**src/rtl/lcd_host_if.sv**
```systemverilog
// Bus bundle between the LCD host block and its surroundings: image preload,
// command FIFO, LCD controller handshake, image ROM read port and result
// capture stream, plus a debug view of the issue FSM state.
//
// Handshake: cmd_valid is a single-cycle strobe with no ready; the controller
// signals readiness through busy=0 before each issue, and a cmd_valid pulse is
// always followed by at least one cycle with cmd_valid=0.
interface lcd_host_if;
    logic       img_wr;
    logic [5:0] img_addr;
    logic [7:0] img_data;
    logic       cmd_push;
    logic [3:0] cmd_in;
    logic       start;
    logic       cmd_full;
    logic       cmd_empty;
    logic       cmd_ovf;
    logic [3:0] cmd;
    logic       cmd_valid;
    logic       busy;
    logic       done;
    logic       IROM_rd;
    logic [5:0] IROM_A;
    logic [7:0] IROM_Q;
    logic       IRAM_valid;
    logic [5:0] IRAM_A;
    logic [7:0] IRAM_D;
    logic [6:0] ram_cnt;
    logic [15:0] checksum;
    logic       seq_err;
    logic       finish;
    logic [2:0] dbg_state;

    modport master (
        output img_wr, img_addr, img_data, cmd_push, cmd_in, start,
               busy, done, IROM_rd, IROM_A, IRAM_valid, IRAM_A, IRAM_D,
        input  cmd_full, cmd_empty, cmd_ovf, cmd, cmd_valid, IROM_Q,
               ram_cnt, checksum, seq_err, finish, dbg_state
    );

    modport slave (
        input  img_wr, img_addr, img_data, cmd_push, cmd_in, start,
               busy, done, IROM_rd, IROM_A, IRAM_valid, IRAM_A, IRAM_D,
        output cmd_full, cmd_empty, cmd_ovf, cmd, cmd_valid, IROM_Q,
               ram_cnt, checksum, seq_err, finish, dbg_state
    );
endinterface

```
**src/rtl/lcd_host.sv**
```systemverilog
// LCD host: holds a 64x8 image store served as a one-cycle-latency ROM,
// queues command codes in a FIFO, issues them to the LCD controller one at a
// time, and captures the controller's write-out stream (count, sum, order).
module lcd_host #(
    parameter int CMD_DEPTH = 16
) (
    input logic        clk,
    input logic        reset,
    lcd_host_if.slave  bus
);
    localparam int AW = $clog2(CMD_DEPTH);
    localparam logic [AW:0] FULL_CNT = (AW+1)'(CMD_DEPTH);

    typedef enum logic [2:0] {
        IDLE     = 3'd0,
        WAIT_RDY = 3'd1,
        ISSUE    = 3'd2,
        HOLD     = 3'd3,
        COLLECT  = 3'd4,
        FIN      = 3'd5
    } state_t;

    state_t      state;
    logic [7:0]  store [64];
    logic [3:0]  fifo_mem [CMD_DEPTH];
    logic [AW-1:0] rd_ptr;
    logic [AW-1:0] wr_ptr;
    logic [AW:0] count;
    logic        full;
    logic        empty;
    logic        pop;
    logic        push_ok;
    logic        beat;
    logic [5:0]  exp_addr;
    logic        ovf;
    logic [3:0]  cmd_r;
    logic        cmd_valid_r;
    logic        finish_r;
    logic [7:0]  irom_q_r;
    logic [6:0]  ram_cnt_r;
    logic [15:0] checksum_r;
    logic        seq_err_r;

    assign full    = (count == FULL_CNT);
    assign empty   = (count == '0);
    // The head was latched into cmd when entering ISSUE, so popping there
    // frees the slot a simultaneous push on a full FIFO may overwrite.
    assign pop     = (state == ISSUE) && !empty;
    assign push_ok = bus.cmd_push && (!full || pop);
    assign beat    = (state == COLLECT) && bus.IRAM_valid;

    assign bus.cmd_full  = full;
    assign bus.cmd_empty = empty;
    assign bus.cmd_ovf   = ovf;
    assign bus.cmd       = cmd_r;
    assign bus.cmd_valid = cmd_valid_r;
    assign bus.IROM_Q    = irom_q_r;
    assign bus.ram_cnt   = ram_cnt_r;
    assign bus.checksum  = checksum_r;
    assign bus.seq_err   = seq_err_r;
    assign bus.finish    = finish_r;
    assign bus.dbg_state = state;

    // Image store writes (blocked during ISSUE) and registered ROM read.
    always_ff @(posedge clk) begin
        if (reset) begin
            for (int i = 0; i < 64; i++) store[i] <= 8'd0;
            irom_q_r <= 8'd0;
        end else begin
            if (bus.img_wr && state != ISSUE) store[bus.img_addr] <= bus.img_data;
            if (bus.IROM_rd) irom_q_r <= store[bus.IROM_A];
        end
    end

    // FIFO storage; contents need no reset since pointers define validity.
    always_ff @(posedge clk) begin
        if (push_ok) fifo_mem[wr_ptr] <= bus.cmd_in;
    end

    // FIFO pointers, occupancy and sticky overflow.
    always_ff @(posedge clk) begin
        if (reset) begin
            rd_ptr <= '0;
            wr_ptr <= '0;
            count  <= '0;
            ovf    <= 1'b0;
        end else begin
            if (push_ok) wr_ptr <= wr_ptr + 1'b1;
            if (pop)     rd_ptr <= rd_ptr + 1'b1;
            if (push_ok && !pop)      count <= count + 1'b1;
            else if (!push_ok && pop) count <= count - 1'b1;
            if (bus.cmd_push && full && !pop) ovf <= 1'b1;
        end
    end

    // Issue FSM with registered cmd, cmd_valid and finish.
    always_ff @(posedge clk) begin
        if (reset) begin
            state       <= IDLE;
            cmd_r       <= 4'd0;
            cmd_valid_r <= 1'b0;
            finish_r    <= 1'b0;
        end else begin
            cmd_valid_r <= 1'b0;
            case (state)
                IDLE: begin
                    if (bus.start) state <= WAIT_RDY;
                end
                WAIT_RDY: begin
                    if (!bus.busy && !empty) begin
                        state       <= ISSUE;
                        cmd_valid_r <= 1'b1;
                        cmd_r       <= fifo_mem[rd_ptr];
                    end
                end
                ISSUE: begin
                    // Code 0 is write-out: collect results, issue nothing more.
                    state <= (cmd_r == 4'd0) ? COLLECT : HOLD;
                end
                HOLD: begin
                    state <= WAIT_RDY;
                end
                COLLECT: begin
                    if (bus.done) begin
                        state    <= FIN;
                        finish_r <= 1'b1;
                    end
                end
                FIN: begin
                    state <= FIN;
                end
                default: state <= IDLE;
            endcase
        end
    end

    // Result capture: count, byte sum and address-order check in COLLECT.
    always_ff @(posedge clk) begin
        if (reset) begin
            ram_cnt_r  <= 7'd0;
            checksum_r <= 16'd0;
            seq_err_r  <= 1'b0;
            exp_addr   <= 6'd0;
        end else if (beat) begin
            if (ram_cnt_r != 7'd64) ram_cnt_r <= ram_cnt_r + 7'd1;
            checksum_r <= checksum_r + {8'd0, bus.IRAM_D};
            exp_addr   <= exp_addr + 6'd1;
            if (bus.IRAM_A != exp_addr) seq_err_r <= 1'b1;
        end
    end
endmodule

```
**src/flat_wrapper.sv**
```systemverilog
// flat-port wrapper written by rule: the top's interface ports become plain ports
module lcd_host_flat 
#(
    parameter int CMD_DEPTH = 16
)
  (clk, reset, bus_img_wr, bus_img_addr, bus_img_data, bus_cmd_push, bus_cmd_in, bus_start, bus_busy, bus_done, bus_IROM_rd, bus_IROM_A, bus_IRAM_valid, bus_IRAM_A, bus_IRAM_D, bus_cmd_full, bus_cmd_empty, bus_cmd_ovf, bus_cmd, bus_cmd_valid, bus_IROM_Q, bus_ram_cnt, bus_checksum, bus_seq_err, bus_finish, bus_dbg_state);
  lcd_host_if bus_i ();
  input logic clk;
  input logic reset;
  input wire logic [$bits(bus_i.img_wr)-1:0] bus_img_wr;
  input wire logic [$bits(bus_i.img_addr)-1:0] bus_img_addr;
  input wire logic [$bits(bus_i.img_data)-1:0] bus_img_data;
  input wire logic [$bits(bus_i.cmd_push)-1:0] bus_cmd_push;
  input wire logic [$bits(bus_i.cmd_in)-1:0] bus_cmd_in;
  input wire logic [$bits(bus_i.start)-1:0] bus_start;
  input wire logic [$bits(bus_i.busy)-1:0] bus_busy;
  input wire logic [$bits(bus_i.done)-1:0] bus_done;
  input wire logic [$bits(bus_i.IROM_rd)-1:0] bus_IROM_rd;
  input wire logic [$bits(bus_i.IROM_A)-1:0] bus_IROM_A;
  input wire logic [$bits(bus_i.IRAM_valid)-1:0] bus_IRAM_valid;
  input wire logic [$bits(bus_i.IRAM_A)-1:0] bus_IRAM_A;
  input wire logic [$bits(bus_i.IRAM_D)-1:0] bus_IRAM_D;
  output wire logic [$bits(bus_i.cmd_full)-1:0] bus_cmd_full;
  output wire logic [$bits(bus_i.cmd_empty)-1:0] bus_cmd_empty;
  output wire logic [$bits(bus_i.cmd_ovf)-1:0] bus_cmd_ovf;
  output wire logic [$bits(bus_i.cmd)-1:0] bus_cmd;
  output wire logic [$bits(bus_i.cmd_valid)-1:0] bus_cmd_valid;
  output wire logic [$bits(bus_i.IROM_Q)-1:0] bus_IROM_Q;
  output wire logic [$bits(bus_i.ram_cnt)-1:0] bus_ram_cnt;
  output wire logic [$bits(bus_i.checksum)-1:0] bus_checksum;
  output wire logic [$bits(bus_i.seq_err)-1:0] bus_seq_err;
  output wire logic [$bits(bus_i.finish)-1:0] bus_finish;
  output wire logic [$bits(bus_i.dbg_state)-1:0] bus_dbg_state;
  assign bus_i.img_wr = bus_img_wr;
  assign bus_i.img_addr = bus_img_addr;
  assign bus_i.img_data = bus_img_data;
  assign bus_i.cmd_push = bus_cmd_push;
  assign bus_i.cmd_in = bus_cmd_in;
  assign bus_i.start = bus_start;
  assign bus_i.busy = bus_busy;
  assign bus_i.done = bus_done;
  assign bus_i.IROM_rd = bus_IROM_rd;
  assign bus_i.IROM_A = bus_IROM_A;
  assign bus_i.IRAM_valid = bus_IRAM_valid;
  assign bus_i.IRAM_A = bus_IRAM_A;
  assign bus_i.IRAM_D = bus_IRAM_D;
  assign bus_cmd_full = bus_i.cmd_full;
  assign bus_cmd_empty = bus_i.cmd_empty;
  assign bus_cmd_ovf = bus_i.cmd_ovf;
  assign bus_cmd = bus_i.cmd;
  assign bus_cmd_valid = bus_i.cmd_valid;
  assign bus_IROM_Q = bus_i.IROM_Q;
  assign bus_ram_cnt = bus_i.ram_cnt;
  assign bus_checksum = bus_i.checksum;
  assign bus_seq_err = bus_i.seq_err;
  assign bus_finish = bus_i.finish;
  assign bus_dbg_state = bus_i.dbg_state;
  lcd_host #(.CMD_DEPTH(CMD_DEPTH)) u_core (.clk(clk), .reset(reset), .bus(bus_i));
endmodule
```
**config.mk**
```make
export PLATFORM = asap7
export DESIGN_NAME = lcd_host_flat
export DESIGN_NICKNAME = d
export VERILOG_FILES = /design/src/rtl/lcd_host_if.sv /design/src/rtl/lcd_host.sv /design/src/flat_wrapper.sv
export SDC_FILE = /design/constraint.sdc
export NUM_CORES = 1
export LEC_CHECK = 0
export ABC_AREA = 1
export BUFFER_PORTS_ARGS = -buffer_cell BUFx3_ASAP7_75t_R
export CAP_MARGIN = 20
export CELL_PAD_IN_SITES_DETAIL_PLACEMENT = 1
export CELL_PAD_IN_SITES_GLOBAL_PLACEMENT = 1
export CORE_AREA = 1 1 41.7 41.9
export CORNER = BC
export CTS_CLUSTER_SIZE = 28
export DETAILED_ROUTE_END_ITERATION = 6
export DIE_AREA = 0 0 42.7 42.9
export PLACE_DENSITY = 0.53
export SYNTH_ARGS = -nofsm -noshare
export SYNTH_HDL_FRONTEND = slang
export SYNTH_SLANG_ARGS = --single-unit
```
**constraint.sdc**
```tcl
# times in ps, capacitances in fF
create_clock -name clk -period 420 [get_ports clk]
set_input_delay 21 -clock clk [delete_from_list [all_inputs] [get_ports clk]]
set_output_delay 21 -clock clk [all_outputs]
set_load 3 [all_outputs]
```
==> impl_metrics.yaml, run 1 <==
critical_path:
  timing.setup.critical_path_class: "primary input to flip-flop"
  crit_path_max_fanout: 80
  r2r_cells: 7
  crit_arrival_ps: 387
  worstPathRequired_ps: 487
  cp-endpoint: "u_core.bus.IROM_Q[3]$_SDFFE_PP0P_"
  setup.worst_path.end_class: "flip-flop"
  r2r_end: "u_core.bus.ram_cnt[6]$_SDFFE_PP0P_"
  reg2reg_from: "u_core.bus.dbg_state[1]$_SDFFE_PP0P_"
  crit_path_start_kind: "primary input"
  setup.worst_path.start: "bus_IROM_A[0]"
  rrSetupSlack_ps: 151
clocking:
  clock_path_buffers: 3
  clock_latency_ps: 78
  htreeDepth: 2
  cts_tree: "done"
  cts_sinks: 637
  cts_buffers: 38
  cts-root-buf: "BUFx8"
  clk_pin_slew_ps: 14
grt:
  grt_max_degree: 81
  grt_pass1_vias: 27752
  grt_pass1_wl_um: 17710
  track_usage: 0.07862
  grt-ovfl-total: 0
routing:
  remaining_drc_errors: 0
  wl_per_cell_um: 3.177
  drtPass1Iterations: 5
  wl_um: 12300
  routed-wl-m3_um: 5883
  drt-vias-per-instance: 7.787
  ant_nets: 0
  m2_length_um: 5771
  vias: 30150
  dr_wl_m4_um: 490
  drt_iter0_drc: 440
pwr:
  peakVddDrop_v: 0.003531
  power.leakage_nw: 288.0
  power_density_nw_per_um2: 10460
  p_switching_mw: 1.290
  swShare: 0.2599
  p_seq_frac: 0.482
  p_int_mw: 3.673
  p_clk_frac: 0.387
  p_comb_frac: 0.131
final_layout:
  fill_cells: 8503
  n_antenna_cell: 0
  syn_to_final_growth_pct: 6.737
  register_area_um2: 185.7
  drive_above_1_share: 0.2026
  multi_input_area_um2: 218.1
  fin_nets: 3518
synth:
  synth_top_area_frac: 0.4177
  synth-async-reset-ratio: 0
  synth.top_cells.by_area: "DFFHQNx1 42%, AO22x1 15%, AO21x1 9.3%"
  synth_ff_type: "DFFHQNx1"
  synth_fp_nets: 3473
  synth_top_area_cell: "DFFHQNx1"
  yosysSeqAreaShare: 0.4177
  syn_inst: 3424
  synth_top_cells_by_count: "637 x DFFHQNx1, 603 x INVx1, 513 x AO22x1"
  ys_seq_elements: 637
  avgSynthCellArea_um2: 0.1299
  synth_area_um2: 444.7
  synth_most_common_cell: "DFFHQNx1"
  yosysWarnings: 1
  synth_cell_types: 41
placed_design:
  place_ws_ps: 77.42
  hpwl_um: 7615
  port_buffers: 90
  gp_congestion: 0.5459
sta:
  hold_viol: 0
  slew_violations: 0
  slew_headroom: 0.3472
  setup_tns_ps: 0
  fin_skew_ps: 9.272
  period_minus_slack_ps: 320.2
  fin_ws_ps: 99.84
  setup_viol: 0
  rsz0062_at_grt: "no"
  worstMarginPinSlew_ps: 208.9
  clock.fmax_mhz: 3123
  fin_crit_sh: 0.7623
floorplan:
  start_util: 0.2683
  rows: 151
  die_w_um: 42.70
  core_area_um2: 1658
  die-area_um2: 1832
  die-height_um: 42.90
  pin_count: 91
outcome:
  status: "complete, no violations"
hold_path:
  min_path_type: "primary input to flip-flop"
flow_run:
  max_cap_viol_count: 0
timing repair:
item | CTS | global route
hold endpoints to repair | 118 | 1
hold buffers | 68 | 1
resized for setup | 0 | 0
setup buffers | 0 | 0
endpoints found under the setup margin | 0 | 0
how the worst min path moves through the flow:
| stage | startpoint | to | slack [ps] | cells after the start |
|---|---|---|---|---|
| finish | bus_img_data[3] | u_core.store[52][3]$_SDFFCE_PN0P_ | 4 | 2 |
| global route | bus_img_data[3] | u_core.store[53][3]$_SDFFCE_PN0P_ | 0.5 | 2 |
| CTS | bus_img_addr[3] | u_core.store[25][0]$_SDFFCE_PN0P_ | 0.5 | 4 |
| detailed placement | u_core.bus.checksum[13]$_SDFFE_PP0P_ | u_core.bus.checksum[13]$_SDFFE_PP0P_ | 36 | 1 |
| global placement | u_core.bus.checksum[13]$_SDFFE_PP0P_ | u_core.bus.checksum[13]$_SDFFE_PP0P_ | 36 | 1 |
| floorplan | bus_cmd_in[0] | u_core.fifo_mem[7][0]$_DFFE_PP_ | 25 | 1 |
layer usage:
metal  share of wire  GRT usage
M5             0.012   0.008767
M4             0.040   0.009786
M3              0.48     0.1598
M7                 0          0
M6                 0          0
M2              0.47     0.2029
kinds of logic after synthesis:
logic type      Yosys count  synth area share
compound gates         1363            0.3430
xor+xnor                 19          0.006917
fa+ha+maj                 3          0.001213
buf+inv                 800           0.09202
flops                   637            0.4177
simple gates            602            0.1392
worst max-delay path: stages:
cell	delay, ps
BUFx6f	20
INVx4	71
BUFx3	55
AO21x1	26
OAI22x1	9
AO21x1	17
AOI21x1	12
OAI21x1	13
AOI21x1	9
BUFx2	19
AOI21x1	8
BUFx2	14
registers in the layout (all words and copies together), names as in the netlist:
signal,flops
u_core.store,512
u_core.fifo_mem,64
u_core.bus.checksum,16
u_core.bus.IROM_Q,8
u_core.bus.ram_cnt,7
u_core.exp_addr,6
u_core.count,5
u_core.bus.cmd,4
u_core.rd_ptr,4
u_core.wr_ptr,4
u_core.bus.dbg_state,3
u_core.bus.cmd_ovf,1
u_core.bus.cmd_valid,1
u_core.bus.finish,1
u_core.bus.seq_err,1
layout make-up:
class	count	share of cell area
repair buffers	193	0.03495
clock buffers	58	0.03228
multi-input cells	1987	0.4594
clock inverters	7	0.001996
well taps	378	0.02322
flip-flops and latches	637	0.3913
inverters	612	0.05688
cells in the final DEF (no fill, tap or decap), types with 67 or more instances in the layout:
master,n
DFFHQNx1,637
AOI21x1,98
BUFx3,111
INVx1,602
AO21x1,471
NOR2x2,67
OA21x2,152
BUFx2,74
AO22x1,513
AND2x2,113
NAND2x1,180
NOR2x1,115
per-stage QoR:
| stage | instances | instance area [um2] | power, mW | util | hold WS (ps) |
|---|---|---|---|---|---|
| global route | 3872 | 474.7 | 5.088 | 0.2863 | 0.4960 |
| detailed placement | 3738 | 453.4 | 3.108 | 0.2735 | 36.36 |
| finish | 3872 | 474.7 | 4.964 | 0.2863 | 3.564 |
| global placement | 3738 | 453.4 | 3.109 | 0.2735 | 36.17 |
| floorplan | 3424 | 444.7 | 2.982 | - | 24.58 |
| CTS | 3871 | 474.6 | 5.000 | 0.2863 | 0.4883 |
power by group through the flow:
stage          clock network (mW)  registers (mW)  logic (mW)
2_1_floorplan                   0            2.47       0.517
3_3_place_gp                    0            2.47       0.638
3_5_place_dp                    0            2.47       0.638
4_1_cts                      1.95            2.40       0.655
5_1_grt                      2.01            2.39       0.683
6_report                     1.92            2.39       0.651
Note: power is estimated with default switching activity, not from simulation.
==> run 2: changes to the inputs <==
clock period = 300 ps   (was 420 ps; I/O delays follow)
==> run 2 against run 1 <==
Critical path depth fell by 5. Combinational power rose by 41%. Final area rose by 0.80%. Hold slack got worse by 0.28 ps. Core utilization rose by 0.23 points. Die area did not move. Sequential power rose by 40%. First-iteration DRC count rose by 11%. Register-to-register slack got worse by 100 ps. Global-route usage fell by 0.16 points. Critical path type is now flip-flop to flip-flop. Critical endpoint is now u_core.store[58][2]$_SDFFCE_PN0P_. Largest cell class unchanged.
==> impl_metrics.yaml, run 2 (synthesized netlist as in run 1, its figures left out) <==
critical_path:
  timing.setup.critical_path_class: "flip-flop to flip-flop"
  r2r_cells: 7
  crit_path_max_fanout: 9
  crit_path_start_kind: "flip-flop"
  rrSetupSlack_ps: 48
  worstPathRequired_ps: 371
  setup.worst_path.end_class: "flip-flop"
  crit_arrival_ps: 323
pwr:
  swShare: 0.2638
  p_comb_frac: 0.131
  p_seq_frac: 0.476
  p_switching_mw: 1.855
  peakVddDrop_v: 0.006607
  power_density_nw_per_um2: 14690
  p_clk_frac: 0.393
  power.leakage_nw: 290.7
  p_int_mw: 5.174
  p_total_mw: 7.029
grt:
  grt_max_degree: 71
  grt-ovfl-total: 0
  grt_pass1_vias: 27529
  track_usage: 0.07704
  grt_pass1_wl_um: 17450
clocking:
  hold_buffers: 91
  clk_pin_slew_ps: 17
  postCtsSetupBuffers: 0
  clock_latency_ps: 81
  cts-root-buf: "BUFx8"
  htreeDepth: 2
  clock_path_buffers: 3
  post_cts_resized: 0
  cts_buffers: 38
  cts_tree: "done"
  cts_sinks: 637
final_layout:
  top_register: "u_core.store"
  register_area_um2: 185.7
  mostFrequentLayoutCells: "637 x DFFHQNx1, 602 x INVx1, 513 x AO22x1"
  multi_input_area_um2: 218.1
  fill_cells: 8492
  stdcell_area_um2: 478.5
  syn_to_final_growth_pct: 7.586
  fin_nets: 3547
  n_antenna_cell: 0
  largest_reg_flops: 512
  drive_above_1_share: 0.2103
  layout_commonest_cell: "DFFHQNx1"
floorplan:
  die-area_um2: 1832
  pin_count: 91
  core_area_um2: 1658
  die_w_um: 42.70
  rows: 151
  die-height_um: 42.90
  start_util: 0.2683
sta:
  rsz0062_at_grt: "no"
  period_minus_slack_ps: 251.8
  fin_ws_ps: 48.16
  fin_crit_sh: 0.8395
  hold_viol: 0
  setup_tns_ps: 0
  slew_violations: 0
  clock.fmax_mhz: 3971
  slew_headroom: 0.3997
  worstMarginPinSlew_ps: 192.1
  setup_viol: 0
  fin_skew_ps: 11.48
  fin_hold_ws_ps: 3.285
placed_design:
  place_area_um2: 454.3
  gp_congestion: 0.5407
  place_ws_ps: 44.33
  port_buffers: 90
  hpwl_um: 7439
routing:
  drt_iter0_drc: 490
  wl_um: 12030
  wl_per_cell_um: 3.080
  vias: 30133
  drt-vias-per-instance: 7.715
  remaining_drc_errors: 0
  drtPass1Iterations: 4
  ant_nets: 0
hold_path:
  hold_path_depth: 2
  min_path_type: "primary input to flip-flop"
outcome:
  status: "complete, no violations"
flow_run:
  max_cap_viol_count: 0
## run 2: layout make-up
class                   instances  share of cell area
multi-input cells            1987              0.4557
well taps                     378             0.02304
clock inverters                14            0.004693
flip-flops and latches        637              0.3882
repair buffers                222             0.03992
inverters                     612             0.05643
clock buffers                  56             0.03197
## run 2: routing by layer
layer  part of all wire  global-route usage  routed length [um]  up-vias
M7                    0                   0                   0        -
M6                    0                   0                   0        0
M5                0.013            0.008402                 158        0
M4                0.050             0.01388                 602       93
M3                 0.46              0.1478                5515      867
M2                 0.48              0.2056                5755    17511
M1                    -                   -                   -    11662
## run 2: power by group through the flow
stage                     registers, mW  clock network, mW  logic (mW)
after floorplan                    3.45                  0       0.724
after global routing               3.35               2.89       0.968
after CTS                          3.35               2.80       0.927
after global placement             3.46                  0       0.896
after detailed placement           3.46                  0       0.894
final                              3.35               2.76       0.921
## run 2: worst paths after layout
kind                                         from                                    to
max          u_core.bus.dbg_state[1]$_SDFFE_PP0P_     u_core.store[58][2]$_SDFFCE_PN0P_
min                               bus_img_data[5]     u_core.store[53][5]$_SDFFCE_PN0P_
min reg2reg  u_core.bus.checksum[13]$_SDFFE_PP0P_  u_core.bus.checksum[13]$_SDFFE_PP0P_
max reg2reg  u_core.bus.dbg_state[1]$_SDFFE_PP0P_     u_core.store[58][2]$_SDFFCE_PN0P_
## run 2: critical path: stages, from the launching register on
cell and delay (ps):
DFFHQNx1 56, INVx4 12, NAND3x2 18, AND3x4 31
AND4x2 48, AND2x4 24, NOR2x2 14, AO22x1 26
## run 2: per-stage QoR
stage,utilization,cells
after floorplan,-,3424
after global placement,0.2740,3745
after detailed placement,0.2740,3745
after CTS,0.2886,3906
after global routing,0.2886,3906
final,0.2886,3906
==> run 3: changes to the inputs <==
ABC_AREA = 0   (was 1)
CORE_AREA = 1 1 43.3 43.5   (was 1 1 41.7 41.9)
DIE_AREA = 0 0 44.3 44.5   (was 0 0 42.7 42.9)
clock period = 250 ps   (was 300 ps; I/O delays follow)
==> run 3 against run 2 <==
Total power grew 20%. First-iteration DRC count grew 31%. Synthesized area grew 8.1%. Die area grew 7.6%. Flip-flop and latch count is the same. Largest cell class unchanged. Largest power group unchanged. Highest routed layer unchanged.
==> impl_metrics.yaml, run 3 <==
synth:
  synth_area_um2: 480.8
  synth_cell_types: 43
  synth_fp_nets: 3747
  yosysSeqAreaShare: 0.3863
  synth.top_cells.by_area: "DFFHQNx1 39%, OA21x2 12%, OAI21x1 11%"
  avgSynthCellArea_um2: 0.1300
  synth_most_common_cell: "DFFHQNx1"
  yosysWarnings: 1
  synth_top_cells_by_count: "637 x DFFHQNx1, 588 x OA21x2, 466 x OAI21x1"
  synth-async-reset-ratio: 0
  synth_top_area_cell: "DFFHQNx1"
  ys_seq_elements: 637
  synth_ff_type: "DFFHQNx1"
  synth_top_area_frac: 0.3863
  syn_inst: 3698
final_layout:
  layout.cells.non_filler: 4255
  postLayoutCoreUtil: 0.2904
  largest_reg_flops: 512
  syn_to_final_growth_pct: 8.114
  top_register: "u_core.store"
  drive_above_1_share: 0.4016
  fin_nets: 3886
  register_area_um2: 185.8
  n_antenna_cell: 0
  layout_commonest_cell: "DFFHQNx1"
  fill_cells: 9275
  mostFrequentLayoutCells: "636 x DFFHQNx1, 588 x OA21x2, 466 x OAI21x1"
  multi_input_area_um2: 245.2
clocking:
  clock_latency_ps: 81
  cts_sinks: 637
  clock_path_buffers: 3
  clk_pin_slew_ps: 13
  htreeDepth: 2
  cts-root-buf: "BUFx8"
  cts_buffers: 39
  post_cts_resized: 0
  cts_tree: "done"
routing:
  wl_per_cell_um: 2.906
  m2_length_um: 5545
  remaining_drc_errors: 0
  wl_um: 12370
  drt-vias-per-instance: 7.884
  ant_nets: 0
  drt_iter0_drc: 641
  dr_wl_m4_um: 617
  drtPass1Iterations: 5
  vias: 33546
  routed-wl-m3_um: 5942
critical_path:
  reg2reg_from: "u_core.bus.dbg_state[0]$_SDFFE_PP0P_"
  crit_path_start_kind: "flip-flop"
  rrSetupSlack_ps: 2
  worst_path_largest_cell_delay_ps: 46
  r2r_cells: 9
  worst-path-stages: 9
  crit_path_max_fanout: 16
  setup.worst_path.end_class: "flip-flop"
  timing.setup.critical_path_class: "flip-flop to flip-flop"
  worstPathRequired_ps: 316
  path_delay_family: "simple AND/OR/NAND/NOR gates"
  path_buf_inv: 3
  cp_slowest_cell: "DFFHQNx1"
  crit_arrival_ps: 314
  r2r_end: "u_core.store[11][3]$_SDFFCE_PN0P_"
  crit_path_frequent_cell: "BUFx6f"
  crit_chain: "INVx4 -> OR3x2 -> AND4x1 -> AND3x1 -> BUFx6f -> NAND2x2 -> BUFx6f -> OAI21x1 -> OA21x2"
pwr:
  p_total_mw: 8.465
  power.leakage_nw: 377.0
  power_density_nw_per_um2: 16280
  peakVddDrop_v: 0.005511
outcome:
  status: "complete, no violations"
sta:
  fin_skew_ps: 9.563
  slew_headroom: 0.1571
  fin_crit_sh: 0.9904
  clock.fmax_mhz: 4039
  hold_viol: 0
  fin_hold_ws_ps: 7.928
  setup_viol: 0
  worstMarginPinSlew_ps: 269.7
  slew_violations: 0
  setup_tns_ps: 0
  rsz0062_at_grt: "yes"
  period_minus_slack_ps: 247.6
hold_path:
  min_path_type: "primary input to flip-flop"
  hold_start: "bus_img_addr[2]"
  holdPathEnd: "u_core.store[28][2]$_SDFFCE_PN0P_"
  hold_path_depth: 7
floorplan:
  rows: 157
  core_area_um2: 1790
  die_w_um: 44.30
  die-height_um: 44.50
  pin_count: 91
  start_util: 0.2686
  die-area_um2: 1971
placed_design:
  hpwl_um: 8139
  port_buffers: 90
  dp.cells: 4049
  gp_congestion: 0.5535
flow_run:
  max_cap_viol_count: 0
grt:
  grt_pass1_wl_um: 18260
  track_usage: 0.07354
  grt-ovfl-total: 0
  grt_pass1_vias: 30280
  grt_max_degree: 68
==> run 3: cell count changes after synthesis, moves of 94 or more <==
cell     before  now
NAND2x1     180  353
OA21x2      152  588
AO21x1      471   77
OAI21x1      58  466
OR3x1         0  175
AO22x1      513    2
INVx1       603  360
AOI21x1      98    4
OA211x2       3  292
==> run 3: worst max-delay path by stage <==
stage / start / slack [ps] / to
after floorplan: u_core.bus.dbg_state[2]$_SDFFE_PP0P_ / -15 / u_core.count[3]$_SDFFE_PP0P_
after global placement: bus_IROM_A[0] / 0.2 / u_core.bus.IROM_Q[0]$_SDFFE_PP0P_
after detailed placement: bus_IROM_A[0] / -2 / u_core.bus.IROM_Q[5]$_SDFFE_PP0P_
after CTS: u_core.bus.dbg_state[0]$_SDFFE_PP0P_ / 5 / u_core.store[38][3]$_SDFFCE_PN0P_
after global routing: u_core.bus.dbg_state[0]$_SDFFE_PP0P_ / -1 / u_core.store[26][5]$_SDFFCE_PN0P_
final: u_core.bus.dbg_state[0]$_SDFFE_PP0P_ / 2 / u_core.store[11][3]$_SDFFCE_PN0P_
==> run 3: kinds of logic after synthesis <==
| logic type | Yosys count | synth area share |
|---|---|---|
| flip-flops | 637 | 0.3863 |
| AO/OA/AOI/OAI | 1521 | 0.3480 |
| AND/OR/NAND/NOR | 788 | 0.1516 |
| buffers and inverters | 721 | 0.1039 |
| XOR/XNOR | 25 | 0.008339 |
| adder cells (fa/ha/maj) | 6 | 0.001941 |
==> run 3: cell type report <==
class / instances / share of cell area
Clock buffer: 63 / 0.03110
Tap cell: 393 / 0.02205
Sequential cell: 637 / 0.3574
Inverter: 363 / 0.03082
Multi-Input combinational cell: 2340 / 0.4718
Clock inverter: 3 / 0.001150
Timing Repair Buffer: 456 / 0.08577
==> run 3: layer usage <==
metal  track usage  part of all wire
M6               0                 0
M4         0.01376             0.050
M5         0.01200             0.021
M3          0.1476              0.48
M2          0.1840              0.45
M7               0                 0
==> run 3: timing repair <==
| action | in CTS | in global routing |
|---|---|---|
| setup buffers | 0 | 14 |
| hold endpoints to repair | 470 | 0 |
| endpoints found under the setup margin | 0 | 48 |
| hold buffers | 126 | 0 |
==> run 3: through the flow <==
stage                     setup slack, ps  instance area [um2]
after global routing               -1.256                519.8
after floorplan                    -14.73                481.1
after CTS                           5.060                518.3
final                               2.406                519.8
after global placement             0.1554                492.3
after detailed placement           -1.608                492.3
==> run 3: where the power goes <==
group	switching, mW	total, mW	internal, mW	leakage, nW
logic	0.602	1.11	0.511	257
clock network	1.48	3.30	1.82	16.3
registers	0.0600	4.05	3.99	103
==> run 3: worst min-delay path, stage by stage <==
cell and delay (ps):
BUFx3 13, AND3x1 13, BUFx3 17, NAND2x2 9, BUFx3 15, OAI21x1 5
OA21x2 11
